### src/rtl/byte_serial_addsub.sv
// Multi-cycle WIDTH-bit add/subtract through one SLICE-bit ripple slice per clock.
// Reports RES plus CF/ZF/SF/OF over a valid/ready handshake.
module byte_serial_addsub #(
    parameter int unsigned WIDTH = 32,
    parameter int unsigned SLICE = 8
) (
    input  logic             clk,
    input  logic             rst_n,
    input  logic             in_valid,
    output logic             in_ready,
    input  logic [WIDTH-1:0] A,
    input  logic [WIDTH-1:0] B,
    input  logic             SUB,
    output logic             out_valid,
    input  logic             out_ready,
    output logic [WIDTH-1:0] RES,
    output logic             CF,
    output logic             ZF,
    output logic             SF,
    output logic             OF
);

    localparam int unsigned NSLICE = WIDTH / SLICE;
    localparam int unsigned CntW   = (NSLICE > 1) ? $clog2(NSLICE) : 1;
    localparam logic [CntW-1:0] LastCnt = CntW'(NSLICE - 1);

    typedef enum logic [1:0] {StIdle, StBusy, StDone} state_e;

    state_e           state_q, state_d;
    logic [WIDTH-1:0] a_q, a_d;
    logic [WIDTH-1:0] b_q, b_d;
    logic [WIDTH-1:0] res_q, res_d;
    logic [CntW-1:0]  cnt_q, cnt_d;
    logic             sub_q, sub_d;
    logic             carry_q, carry_d;
    logic             zero_q, zero_d;
    logic             cf_q, cf_d;
    logic             zf_q, zf_d;
    logic             sf_q, sf_d;
    logic             of_q, of_d;

    logic [SLICE-1:0] a_sl, b_sl;
    logic [SLICE:0]   sum;

    // Slice operand select by constant-indexed compare to keep the mux lint-clean.
    always_comb begin
        a_sl = a_q[SLICE-1:0];
        b_sl = b_q[SLICE-1:0];
        for (int i = 0; i < NSLICE; i++) begin
            if (cnt_q == CntW'(i)) begin
                a_sl = a_q[i*SLICE +: SLICE];
                b_sl = b_q[i*SLICE +: SLICE];
            end
        end
        sum = {1'b0, a_sl} + {1'b0, b_sl} + {{SLICE{1'b0}}, carry_q};
    end

    always_comb begin
        state_d = state_q;
        a_d     = a_q;
        b_d     = b_q;
        res_d   = res_q;
        cnt_d   = cnt_q;
        sub_d   = sub_q;
        carry_d = carry_q;
        zero_d  = zero_q;
        cf_d    = cf_q;
        zf_d    = zf_q;
        sf_d    = sf_q;
        of_d    = of_q;
        unique case (state_q)
            StIdle: begin
                if (in_valid) begin
                    a_d     = A;
                    b_d     = B ^ {WIDTH{SUB}};
                    sub_d   = SUB;
                    carry_d = SUB;
                    cnt_d   = '0;
                    res_d   = '0;
                    zero_d  = 1'b1;
                    state_d = StBusy;
                end
            end
            StBusy: begin
                for (int i = 0; i < NSLICE; i++) begin
                    if (cnt_q == CntW'(i)) res_d[i*SLICE +: SLICE] = sum[SLICE-1:0];
                end
                carry_d = sum[SLICE];
                cnt_d   = cnt_q + CntW'(1);
                zero_d  = zero_q & ~|sum[SLICE-1:0];
                if (cnt_q == LastCnt) begin
                    cnt_d   = '0;
                    cf_d    = sum[SLICE] ^ sub_q;
                    sf_d    = sum[SLICE-1];
                    zf_d    = zero_q & ~|sum[SLICE-1:0];
                    // Equal operand signs with a flipped result sign == cin(MSB) ^ cout(MSB).
                    of_d    = (a_sl[SLICE-1] == b_sl[SLICE-1]) &
                              (sum[SLICE-1] != a_sl[SLICE-1]);
                    state_d = StDone;
                end
            end
            StDone: begin
                if (out_ready) state_d = StIdle;
            end
            default: state_d = StIdle;
        endcase
    end

    always_ff @(posedge clk or negedge rst_n) begin
        if (!rst_n) begin
            state_q <= StIdle;
            a_q     <= '0;
            b_q     <= '0;
            res_q   <= '0;
            cnt_q   <= '0;
            sub_q   <= 1'b0;
            carry_q <= 1'b0;
            zero_q  <= 1'b0;
            cf_q    <= 1'b0;
            zf_q    <= 1'b0;
            sf_q    <= 1'b0;
            of_q    <= 1'b0;
        end else begin
            state_q <= state_d;
            a_q     <= a_d;
            b_q     <= b_d;
            res_q   <= res_d;
            cnt_q   <= cnt_d;
            sub_q   <= sub_d;
            carry_q <= carry_d;
            zero_q  <= zero_d;
            cf_q    <= cf_d;
            zf_q    <= zf_d;
            sf_q    <= sf_d;
            of_q    <= of_d;
        end
    end

    assign in_ready  = (state_q == StIdle);
    assign out_valid = (state_q == StDone);
    assign RES       = res_q;
    assign CF        = cf_q;
    assign ZF        = zf_q;
    assign SF        = sf_q;
    assign OF        = of_q;

endmodule

### config.mk
export PLATFORM = ihp-sg13g2
export DESIGN_NAME = byte_serial_addsub
export DESIGN_NICKNAME = d
export VERILOG_FILES = /design/src/rtl/byte_serial_addsub.sv
export SDC_FILE = /design/constraint.sdc
export NUM_CORES = 1
export LEC_CHECK = 0
export ABC_AREA = 1
export BUFFER_PORTS_ARGS = -buffer_cell sg13g2_buf_2
export CORE_MARGIN = 20
export CORE_UTILIZATION = 60
export CTS_BUF_LIST = sg13g2_buf_8
export DETAILED_ROUTE_END_ITERATION = 12
export GPL_ROUTABILITY_DRIVEN = 0
export PLACE_DENSITY = 0.88
export SYNTH_ARGS = -nofsm -noshare
export SYNTH_HDL_FRONTEND = slang
export SYNTH_SLANG_ARGS = --single-unit
### constraint.sdc
create_clock -name clk -period 5.2 [get_ports clk]
set_input_delay 0 -clock clk [delete_from_list [all_inputs] [get_ports clk]]
set_output_delay 0 -clock clk [all_outputs]
set_load 0.05 [all_outputs]
After elaboration in Yosys (flattened, before gate mapping)
Index checks and enable logic that the tools add are counted.
{ "op_classes": {"addsub": 3, "n_mul": 0, "n_div": 0, "magnitude_cmp": 0, "n_eq_ne": 13, "shifts": 0, "n_mux": 23, "n_bitwise": 4, "n_reduce_logical": 13} }
{ "op_table": {"columns": ["operator", "n"], "rows": [
  ["$mux 8", 10],
  ["$pmux 32 s2", 1],
  ["$mux 32", 1],
  ["$xor 32x32->32", 1],
  ["$reduce_and 3->1", 5],
  ["$mux 2", 5],
  ["$ne 2x2->1 const B", 5],
  ["$add 8x8->9", 1],
  ["$add 9x1->9", 1],
  ["$reduce_or 8->1", 1],
  ["$eq 2x2->1 const B", 3],
  ["$pmux 2 s3", 1],
  ["$reduce_and 2->1", 3],
  ["$eq 2x1->1 const B", 2],
  ["$logic_not 2->1", 2],
  ["$pmux 1 s2", 2],
  ["$pmux 2 s2", 1],
  ["$add 2x1->2 const B", 1],
  ["$and 1x1->1", 2],
  ["$mux 1", 2],
  ["$ne 2x1->1 const B", 1],
  ["$reduce_bool 2->1", 1],
  ["$eq 1x1->1", 1],
  ["$logic_not 1->1", 1],
  ["other kinds (2)", 2]
]} }
{ "totals": {"reg_bits": 107, "latch_bits": 0, "ram_bits": 0, "romBits": 0, "input_bits": 69, "output_inout_bits": 38, "wordCells": 71, "mem_count": 0} }

Longest topological paths before layout
Gate-level depths: netlist of the first run.
{ "depth": {"ltp_word": 10, "mapped_depth": 23, "ltp_nobuf": 23} }

Worst setup path before layout of the first run
Ideal clock, no wire load.
{ "synth_path": {"path_kind": "register to register", "startpoint": "register cnt_q[1]", "endpoint": "register zero_q", "setup_ps": 122, "arrival_ps": 1768, "required_ps": 5078, "path_slack_ps": 3310, "path_stages_with_launch": 20, "n_path_buf": 1, "synth_period_minus_slack_ps": 1890, "path_cell_list": "dfrbpq_1 > buf_8 > xnor2_1 > nand2_1 > a21oi_1 > xnor2_1 > o21ai_1 > nand2_2 > nand2_2 > nand2_2 > nand2_2 > nand2_2 > nand2_2 > nand2_2 > nand2_2 > nand2_2 > nand2_2 > xor2_1 > nand2_1 > a21oi_2"} }
{ "synth_via": {"elab_chain_cells": 10, "word_cells_on_any_way": 15, "classes_between": "2 x add/sub; 3 x eq/ne; 7 x mux; 1 x bitwise; 2 x reduce/logical"} }
{ "synth_lines": {"columns": ["item", "line", "rtl"], "rows": [
  ["start: declaration", "33", "logic [CntW-1:0] cnt_q, cnt_d;"],
  ["start signal: assignment", "128", "cnt_q <= cnt_d;"],
  ["$eq 2x1->1", "50", "if (cnt_q == CntW'(i)) begin"],
  ["$mux 8 (3 in series)", "50", null],
  ["$add 8x8->9 *", "55", "sum = {1'b0, a_sl} + {1'b0, b_sl} + {{SLICE{1'b0}}, carry_q};"],
  ["$add 9x1->9 *", "55", null],
  ["$reduce_or 8->1 *", "90", "zero_d = zero_q & ~|sum[SLICE-1:0];"],
  ["$logic_not 1->1 *", "90", null],
  ["$and 1x1->1 *", "90", null],
  ["$pmux 1 s2 *", "71", "unique case (state_q)"],
  ["end signal: assignment", "131", "zero_q <= zero_d;"],
  ["end: declaration", "36", "logic zero_q, zero_d;"]
]} }
Every way passes the cells marked *; elsewhere a longest branch is shown, timed or not.
A chain may end at the register's enable or synchronous reset.

Worst setup path in the final report of the first run
{ "layout_path": {"startpoint": "register cnt_q[0]", "endpoint": "register zero_q"} }
The elaborated chain is that of the path after synthesis.

==> results of run 1 <==
worst reg2reg max path, stage delays in order, from the launching register on:
cell and delay, ps:
dfrbpq_1 180, buf_1 170, buf_1 210, xnor2_1 150, buf_1 220, nand2_1 100
a21oi_1 140, xnor2_1 140, o21ai_1 190, nand2_2 80, nand2_2 50, nand2_2 50
nand2_2 50, nand2_2 50, nand2_2 50, nand2_2 50, nand2_2 50, nand2_2 60
nand2_2 50, xor2_1 170, nand2_1 100, a21oi_2 60
cells by family after synthesis:
logic type	Yosys count	share of synthesized area, %
and+or+nand+nor	165	14.1
DFF	107	56.3
AOI/OAI and AO/OA	102	10.9
buffers and inverters	55	4.28
xor gates and xnor gates	48	7.48
muxes	36	7.01
worst max path at each step:
| stage | slack (ps) | start | endpoint |
|---|---|---|---|
| CTS | 2720 | cnt_q[0] | zero_q |
| finish | 2720 | cnt_q[0] | zero_q |
| floorplan | 3310 | cnt_q[1] | zero_q |
| detailed placement | 2770 | cnt_q[0] | zero_q |
| global route | 2450 | cnt_q[0] | zero_q |
| global placement | 2920 | cnt_q[0] | zero_q |
flip-flops by register name, indices dropped and copies added, names as in the netlist:
name,cells
cnt_q,2
zero_q,1
RES,32
CF,1
OF,1
SF,1
sub_q,1
carry_q,1
a_q,32
state_q,2
ZF,1
b_q,32
cell usage in the layout (no fill, tap or decap):
cell type | netlist | layout
nand3_1 | 11 | 11
nor2_2 | 2 | 2
a21oi_2 | 2 | 2
inv_1 | 25 | 30
buf_1 | 24 | 49
xnor2_1 | 38 | 38
nand2b_2 | 1 | 1
nor4_1 | 1 | 1
nand2_2 | 16 | 16
nand2_1 | 83 | 83
nor2b_1 | 4 | 4
o21ai_1 | 45 | 45
nor2_1 | 41 | 41
mux2_1 | 36 | 36
and2_1 | 2 | 2
a21o_1 | 1 | 1
buf_8 | 2 | 17
or2_1 | 2 | 2
xor2_1 | 10 | 10
a21oi_1 | 33 | 33
buf_2 | 3 | 106
dfrbpq_1 | 107 | 107
dlygate4sd3_1 | 0 | 66
nand2b_1 | 2 | 2
a22oi_1 | 11 | 11
a221oi_1 | 10 | 10
cell type report:
cell class	count	area, µm²	share of cell area [%]
inverter	25	136	1.15
clock inverter	5	27.2	0.229
timing repair buffer	221	2400	20.2
multi-input combinational	351	3680	31.0
sequential	107	5240	44.1
clock buffer	17	401	3.38
per-layer routing:
metal	track usage (%)	part of all wire [%]
Metal4	0.578	4.6
Metal2	26.5	54
Metal5	0	0
Metal3	14.6	42
per-stage QoR:
step	setup slack [ps]	area, µm²	instances	hold WS [ps]	utilization [%]
after floorplan	3310	9320	513	97.0	-
after global routing	2450	11900	726	54.8	79.0
final	2720	11900	726	45.3	79.0
after global placement	2920	10400	638	178	69.0
after detailed placement	2770	10400	638	183	69.0
after CTS	2720	11900	726	15.5	79.0
==> impl_metrics.json, run 1 <==
{
  "post-route-drc-count": 0,
  "finalSetupViolCount": 0,
  "first_global_vias": 4388,
  "metal2_length_um": 10500,
  "grt_pass1_wl_um": 30300,
  "critPathSlowestCell": "buf_1",
  "maxCapViolCount": 0,
  "max_freq_mhz": 403,
  "ys_ff_latch": 107,
  "path_buf_inv": 3,
  "drive_above_1_share_pct": 19.8,
  "wl_metal3_um": 8120,
  "grt_max_degree": 17,
  "synth_common_cells": "107 x dfrbpq_1, 83 x nand2_1, 45 x o21ai_1",
  "syn_avg_cell_area_um2": 18.2,
  "finalMaxSlewViolations": 0,
  "grt_overflow": 0,
  "fin_crit_ps": 2480,
  "critical_path_class": "reg -> reg",
  "hold_viol": 0,
  "synth-main-ff-cell": "dfrbpq_1",
  "antenna_found_initial": 0,
  "die_h_um": 165,
  "ant_nets": 0,
  "area_growth_syn_to_layout_pct": 27.5,
  "drtPass1Iterations": 5,
  "via_count": 4316,
  "critPathCaptureType": "flop",
  "yosysTopAreaCellShare_pct": 56.3,
  "worstHoldStart": "SUB",
  "fin_crit_sh_pct": 47.7,
  "synthTopCellsByArea": "dfrbpq_1 56%, mux2_1 7.0%, nand2_1 6.5%",
  "synth_most_common_cell": "dfrbpq_1",
  "min_delay_path_depth": 3,
  "port-buffer-count": 106,
  "cp.required_ps": 5310,
  "slowest_delay_ps": 220,
  "cts_sinks": 107,
  "postCtsSetupRepairBufs": 0,
  "dieArea_um2": 27100,
  "drt_iter0_markers": 304,
  "clock-root-buffer": "buf_8",
  "violations": "fanout limit",
  "insertion_delay_ps": 230,
  "initial_core_util_pct": 62.0,
  "drt_wl_total_um": 19500,
  "r2r_slack_ps": 2720,
  "cpLargestDelayFamily": "simple AND/OR/NAND/NOR gates",
  "fin_setup_tns_ps": 0,
  "startpoint_type": "flop",
  "ys_types": 26,
  "reg2reg_to": "zero_q",
  "coreArea_um2": 15000,
  "grtUsageTotal_pct": 10.1,
  "via_per_inst": 5.94,
  "synth_warnings": 1,
  "ctsHoldBuffers": 66,
  "hpwl_um": 14100,
  "crit_chain": "buf_1, buf_1, xnor2_1, buf_1, nand2_1, a21oi_1, xnor2_1, o21ai_1, nand2_2, nand2_2, nand2_2, nand2_2, nand2_2, nand2_2, nand2_2, nand2_2, nand2_2, nand2_2, xor2_1, nand2_1, a21oi_2",
  "synth_top_cell_by_area": "dfrbpq_1",
  "drv_fanout": 1,
  "cts_resized": 0,
  "htreeDepth": 4,
  "taps": 0,
  "num-fill-cells": 555,
  "hold_class": "in -> reg",
  "reg2reg_from": "cnt_q[0]",
  "syn-instance-count": 513,
  "path_max_fanout": 8,
  "netlist_area_um2": 9320,
  "fin_worst_skew_ps": 6.21,
  "critPathArrivalTime_ps": 2590,
  "relSlewSlack_pct": 86.0,
  "r2r_cells": 21,
  "ys_seq_area_share_pct": 56.3,
  "tightest_slew_ps": 352,
  "status": "finished, violations left",
  "wl_metal4_um": 897,
  "nets": 792,
  "cts_buffers": 17,
  "cts_tree": "done",
  "rows": 32,
  "cp_common_cell": "nand2_2",
  "synth_nets": 582,
  "die_x_um": 165,
  "wl_per_cell_um": 26.8,
  "rsz0062_at_grt": "no",
  "io_pins": 107,
  "holdPathEnd": "b_q[4]",
  "antenna_cells": 0,
  "cp.depth": 21,
  "clockBufferDepth": 2,
  "clk_pin_slew_ps": 30
}
Power of run 1 is not shown: default switching activity piles up to over one toggle a cycle in this logic, so the estimate is an artifact.
==> run 2: changes to the inputs <==
- CORE_UTILIZATION: 60 -> 57
- PLACE_DENSITY: 0.88 -> 0.84
- clock period: 5.2 -> 2.3 ns (I/O delays scaled with it)
==> run 2 against run 1 <==
  * The flow still finishes with violations (fanout limit)
  * First-iteration DRC count decreased by 26%
  * Maximum frequency grew 16%
  * Non-clock buffer count grew 4
  * Critical path depth down 3
  * Final cell count grew 0.55%
  * Utilization is 4.3 points lower
  * Clock skew rose by 1.5 ps
  * Routed wire length grew 0.99%
  * Critical path type unchanged
  * Critical endpoint unchanged
  * Largest cell class unchanged
  * Highest routed layer is now Metal5
==> impl_metrics.json, run 2 (same netlist as run 1, synthesis figures left out) <==
{
  "via_count": 4409,
  "initial_core_util_pct": 58.5,
  "critPathArrivalTime_ps": 2250,
  "finalSetupViolCount": 0,
  "cts_buffers": 17,
  "fin_crit_sh_pct": 92.6,
  "hold_class": "in -> reg",
  "dp.cells": 643,
  "wl_per_cell_um": 26.9,
  "critPathCaptureType": "flop",
  "grt_overflow": 0,
  "clock-root-buffer": "buf_8",
  "crit_chain": "inv_1, nand2_1, inv_2, buf_1, a221oi_1, a22oi_1, xor2_1, nand2_2, nand2_2, nand2_2, nand2_2, nand2_2, nand2_2, nand2_2, nand2_2, xor2_1, nand2_1, a21oi_2",
  "r2r_slack_ps": 170,
  "r2r_cells": 18,
  "critical_path_class": "reg -> reg",
  "nets": 796,
  "cts_sinks": 107,
  "via_per_inst": 6.04,
  "holdPathEnd": "b_q[24]",
  "fin_crit_ps": 2130,
  "antenna_found_initial": 0,
  "postPlaceCellArea_um2": 10400,
  "dieArea_um2": 28200,
  "finalMaxSlewViolations": 0,
  "cp_common_cell": "nand2_2",
  "clk_pin_slew_ps": 30,
  "fin_worst_skew_ps": 7.71,
  "fin_area_um2": 11900,
  "drt_iter0_markers": 225,
  "die_h_um": 168,
  "reg2reg_to": "zero_q",
  "reg2reg_from": "cnt_q[0]",
  "max_freq_mhz": 469,
  "clockBufferDepth": 2,
  "cts_tree": "done",
  "violations": "fanout limit",
  "grt_max_degree": 17,
  "antenna_cells": 0,
  "grt_pass1_wl_um": 30600,
  "slowest_delay_ps": 230,
  "die_x_um": 168,
  "drive_above_1_share_pct": 20.0,
  "drv_fanout": 1,
  "area_growth_syn_to_layout_pct": 27.6,
  "maxCapViolCount": 0,
  "critPathSlowestCell": "dfrbpq_1",
  "min_delay_path_depth": 3,
  "startpoint_type": "flop",
  "relSlewSlack_pct": 85.7,
  "layout_common_cells": "107 x dfrbpq_1, 107 x buf_2, 83 x nand2_1",
  "taps": 0,
  "status": "finished, violations left",
  "path_max_fanout": 8,
  "num-fill-cells": 639,
  "port-buffer-count": 106,
  "htreeDepth": 4,
  "grtUsageTotal_pct": 9.45,
  "tightest_slew_ps": 358,
  "fin_setup_tns_ps": 0,
  "hold_viol": 0,
  "worstHoldStart": "B[24]",
  "cp.required_ps": 2420,
  "insertion_delay_ps": 230,
  "rows": 33,
  "first_global_vias": 4506,
  "hpwl_um": 14500,
  "rsz0062_at_grt": "no",
  "post-route-drc-count": 0,
  "coreArea_um2": 15900,
  "io_pins": 107,
  "drtPass1Iterations": 5,
  "drt_wl_total_um": 19700,
  "fin_cells": 730,
  "ant_nets": 0
}
run 2: cell count changes in the layout (fill, tap and decap cells not counted):
| cell | before | now |
|---|---|---|
| buf_1 | 49 | 54 |
| dlygate4sd3_1 | 66 | 64 |
| buf_2 | 106 | 107 |
| inv_1 | 30 | 29 |
| inv_2 | 0 | 1 |
run 2: final cells by class:
| cell class | instances | area, µm² | share of cell area [%] |
|---|---|---|---|
| Clock buffer | 17 | 401 | 3.37 |
| Sequential cell | 107 | 5240 | 44.1 |
| Inverter | 25 | 138 | 1.16 |
| Clock inverter | 5 | 27.2 | 0.229 |
| Multi-Input combinational cell | 351 | 3680 | 30.9 |
| Timing Repair Buffer | 225 | 2410 | 20.2 |
run 2: worst max-delay path by stage:
stage | endpoint | startpoint | slack, ps
2_1_floorplan | zero_q | cnt_q[1] | 410
5_1_grt | zero_q | cnt_q[0] | 9
6_report | zero_q | cnt_q[0] | 170
4_1_cts | zero_q | cnt_q[0] | 120
3_5_place_dp | zero_q | cnt_q[0] | 130
3_3_place_gp | zero_q | cnt_q[1] | 230
run 2: timing repair:
| action | CTS | global route |
|---|---|---|
| endpoints found under the setup margin | 0 | 5 |
| gates resized for setup | 0 | 1 |
| hold endpoints to repair | 64 | 0 |
| setup buffers | 0 | 1 |
| hold buffers | 64 | 0 |
run 2: per-layer routing:
layer / GRT usage [%] / vias up / wire [µm] / part of all wire (%)
Metal1: - / 2221 / - / -
Metal2: 25.8 / 2062 / 10800 / 55
Metal3: 13.4 / 124 / 8140 / 41
Metal4: 0.0970 / 2 / 715 / 3.6
Metal5: 0 / - / 15 / 0.076
run 2: through the flow:
stage          hold slack, ps  util (%)  setup slack [ps]
5_1_grt                  1.90      74.7              9.25
3_5_place_dp              195      65.3               134
4_1_cts                  1.58      74.6               120
6_report                 4.40      74.7               170
3_3_place_gp              179      65.3               231
2_1_floorplan            97.0         -               410
run 2: critical path: cells and delay by family, from the launching register on:
kind,cells,cell delay [ps]
XOR/XNOR,2,370
flip-flops,1,230
AO/OA/AOI/OAI,3,310
AND/OR/NAND/NOR,10,690
buffers and inverters,3,410
Power of run 2 is left out for the same reason.
==> run 3: changes to the inputs <==
- HOLD_SLACK_MARGIN: not set -> 0.03
==> run 3 against run 2 <==
  * The run still ends with fanout limit unresolved
  * Clock skew hardly changed
  * Highest routed layer unchanged
  * Final cell count is 0.27% higher
  * Register-to-register slack hardly changed
  * Sequential share of layout area is 0.12 points lower
  * Non-clock buffer count is 2 higher
  * Routed wire length is 0.59% higher
==> impl_metrics.json, run 3 (same netlist as run 1, synthesis figures left out) <==
{
  "status": "finished, violations left",
  "violations": "fanout limit",
  "startpoint_type": "flop",
  "grtUsageTotal_pct": 9.51,
  "cpLargestDelayFamily": "simple AND/OR/NAND/NOR gates",
  "fin_ws_ps": 163,
  "fin_crit_sh_pct": 92.9,
  "crit_chain": "inv_1, nand2_1, inv_2, buf_1, a221oi_1, a22oi_1, xor2_1, nand2_2, nand2_2, nand2_2, nand2_2, nand2_2, nand2_2, nand2_2, nand2_2, xor2_1, nand2_1, a21oi_2",
  "insertion_delay_ps": 230,
  "path_buf_inv": 3,
  "critPathSlowestCell": "dfrbpq_1",
  "fin_crit_ps": 2140,
  "holdWs_ps": 58.6,
  "grt_max_degree": 17,
  "hold_class": "in -> reg",
  "r2r_slack_ps": 160,
  "dp_slack_ps": 134,
  "taps": 0,
  "drive_above_1_share_pct": 19.9,
  "clockBufferDepth": 2,
  "wl_per_cell_um": 27.0,
  "drtPass1Iterations": 5,
  "critical_path_class": "reg -> reg",
  "fin_cells": 732,
  "grt_overflow": 0,
  "num-fill-cells": 636,
  "r2r_cells": 18,
  "port-buffer-count": 106,
  "die_h_um": 168,
  "critPathCaptureType": "flop",
  "ant_nets": 0,
  "hpwl_um": 14500,
  "via_count": 4442,
  "antenna_found_initial": 0,
  "tightest_slew_ps": 368,
  "worstHoldStart": "SUB",
  "fin_worst_skew_ps": 8.19,
  "cts_tree": "done",
  "area_growth_syn_to_layout_pct": 28.0,
  "cts_sinks": 107,
  "relSlewSlack_pct": 85.3,
  "maxCapViolCount": 0,
  "cts_buffers": 17,
  "layout_common_cells": "107 x dfrbpq_1, 107 x buf_2, 83 x nand2_1",
  "die_x_um": 168,
  "holdPathEnd": "b_q[27]",
  "reg2reg_from": "cnt_q[0]",
  "dieArea_um2": 28200,
  "slowest_delay_ps": 230,
  "io_pins": 107,
  "rsz0062_at_grt": "no",
  "drt_wl_total_um": 19800,
  "drt_iter0_markers": 234,
  "critPathArrivalTime_ps": 2250,
  "min_delay_path_depth": 3,
  "multi_input_area_um2": 3680,
  "antenna_cells": 0,
  "dp.cells": 643,
  "drv_fanout": 1,
  "cp_common_cell": "nand2_2",
  "clock-root-buffer": "buf_8",
  "cp.required_ps": 2410,
  "nets": 798,
  "post-route-drc-count": 0,
  "hold_viol": 0,
  "htreeDepth": 4,
  "finalMaxSlewViolations": 0,
  "clk_pin_slew_ps": 30,
  "grt_pass1_wl_um": 30700,
  "coreArea_um2": 15900,
  "path_max_fanout": 8,
  "via_per_inst": 6.07,
  "seqCellArea_um2": 5240,
  "first_global_vias": 4508,
  "reg2reg_to": "zero_q",
  "initial_core_util_pct": 58.5,
  "rows": 33,
  "max_freq_mhz": 468,
  "fin_setup_tns_ps": 0,
  "finalSetupViolCount": 0
}
## run 3: final cells by class
type,count,area share [%]
multi-input combinational,351,30.8
clock inverter,5,0.228
inverter,25,1.16
timing repair buffer,227,20.5
sequential,107,44.0
clock buffer,17,3.36
## run 3: metrics by stage
step | area, µm² | utilization [%]
after floorplan | 9320 | -
after global placement | 10400 | 65.3
after detailed placement | 10400 | 65.3
after CTS | 11900 | 74.8
after global routing | 11900 | 74.9
final | 11900 | 74.9
## run 3: worst max path at each step
stage,startpoint,end,slack (ps),cells after the start
finish,cnt_q[0],zero_q,160,18
floorplan,cnt_q[1],zero_q,410,19
CTS,cnt_q[0],zero_q,120,18
global placement,cnt_q[1],zero_q,230,17
detailed placement,cnt_q[0],zero_q,130,18
global route,cnt_q[0],zero_q,9,20
## run 3: worst min-delay path, cell delays in order
cell and delay (ps):
buf_2 110, xnor2_1 100, o21ai_1 50
## run 3: timing repair
item                                    in CTS  in global routing
endpoints found under the hold margin       67                  0
endpoints found under the setup margin       0                  5
hold buffers                                66                  0
setup buffers                                0                  1
gates resized for setup                      0                  1
## run 3: routing by layer
metal	vias up	global-route usage (%)	wire, µm
Metal1	2226	-	-
Metal2	2060	26.1	10800
Metal3	150	13.4	8180
Metal5	-	0	33
Metal4	6	0.0970	822
Power of run 3 is left out for the same reason.
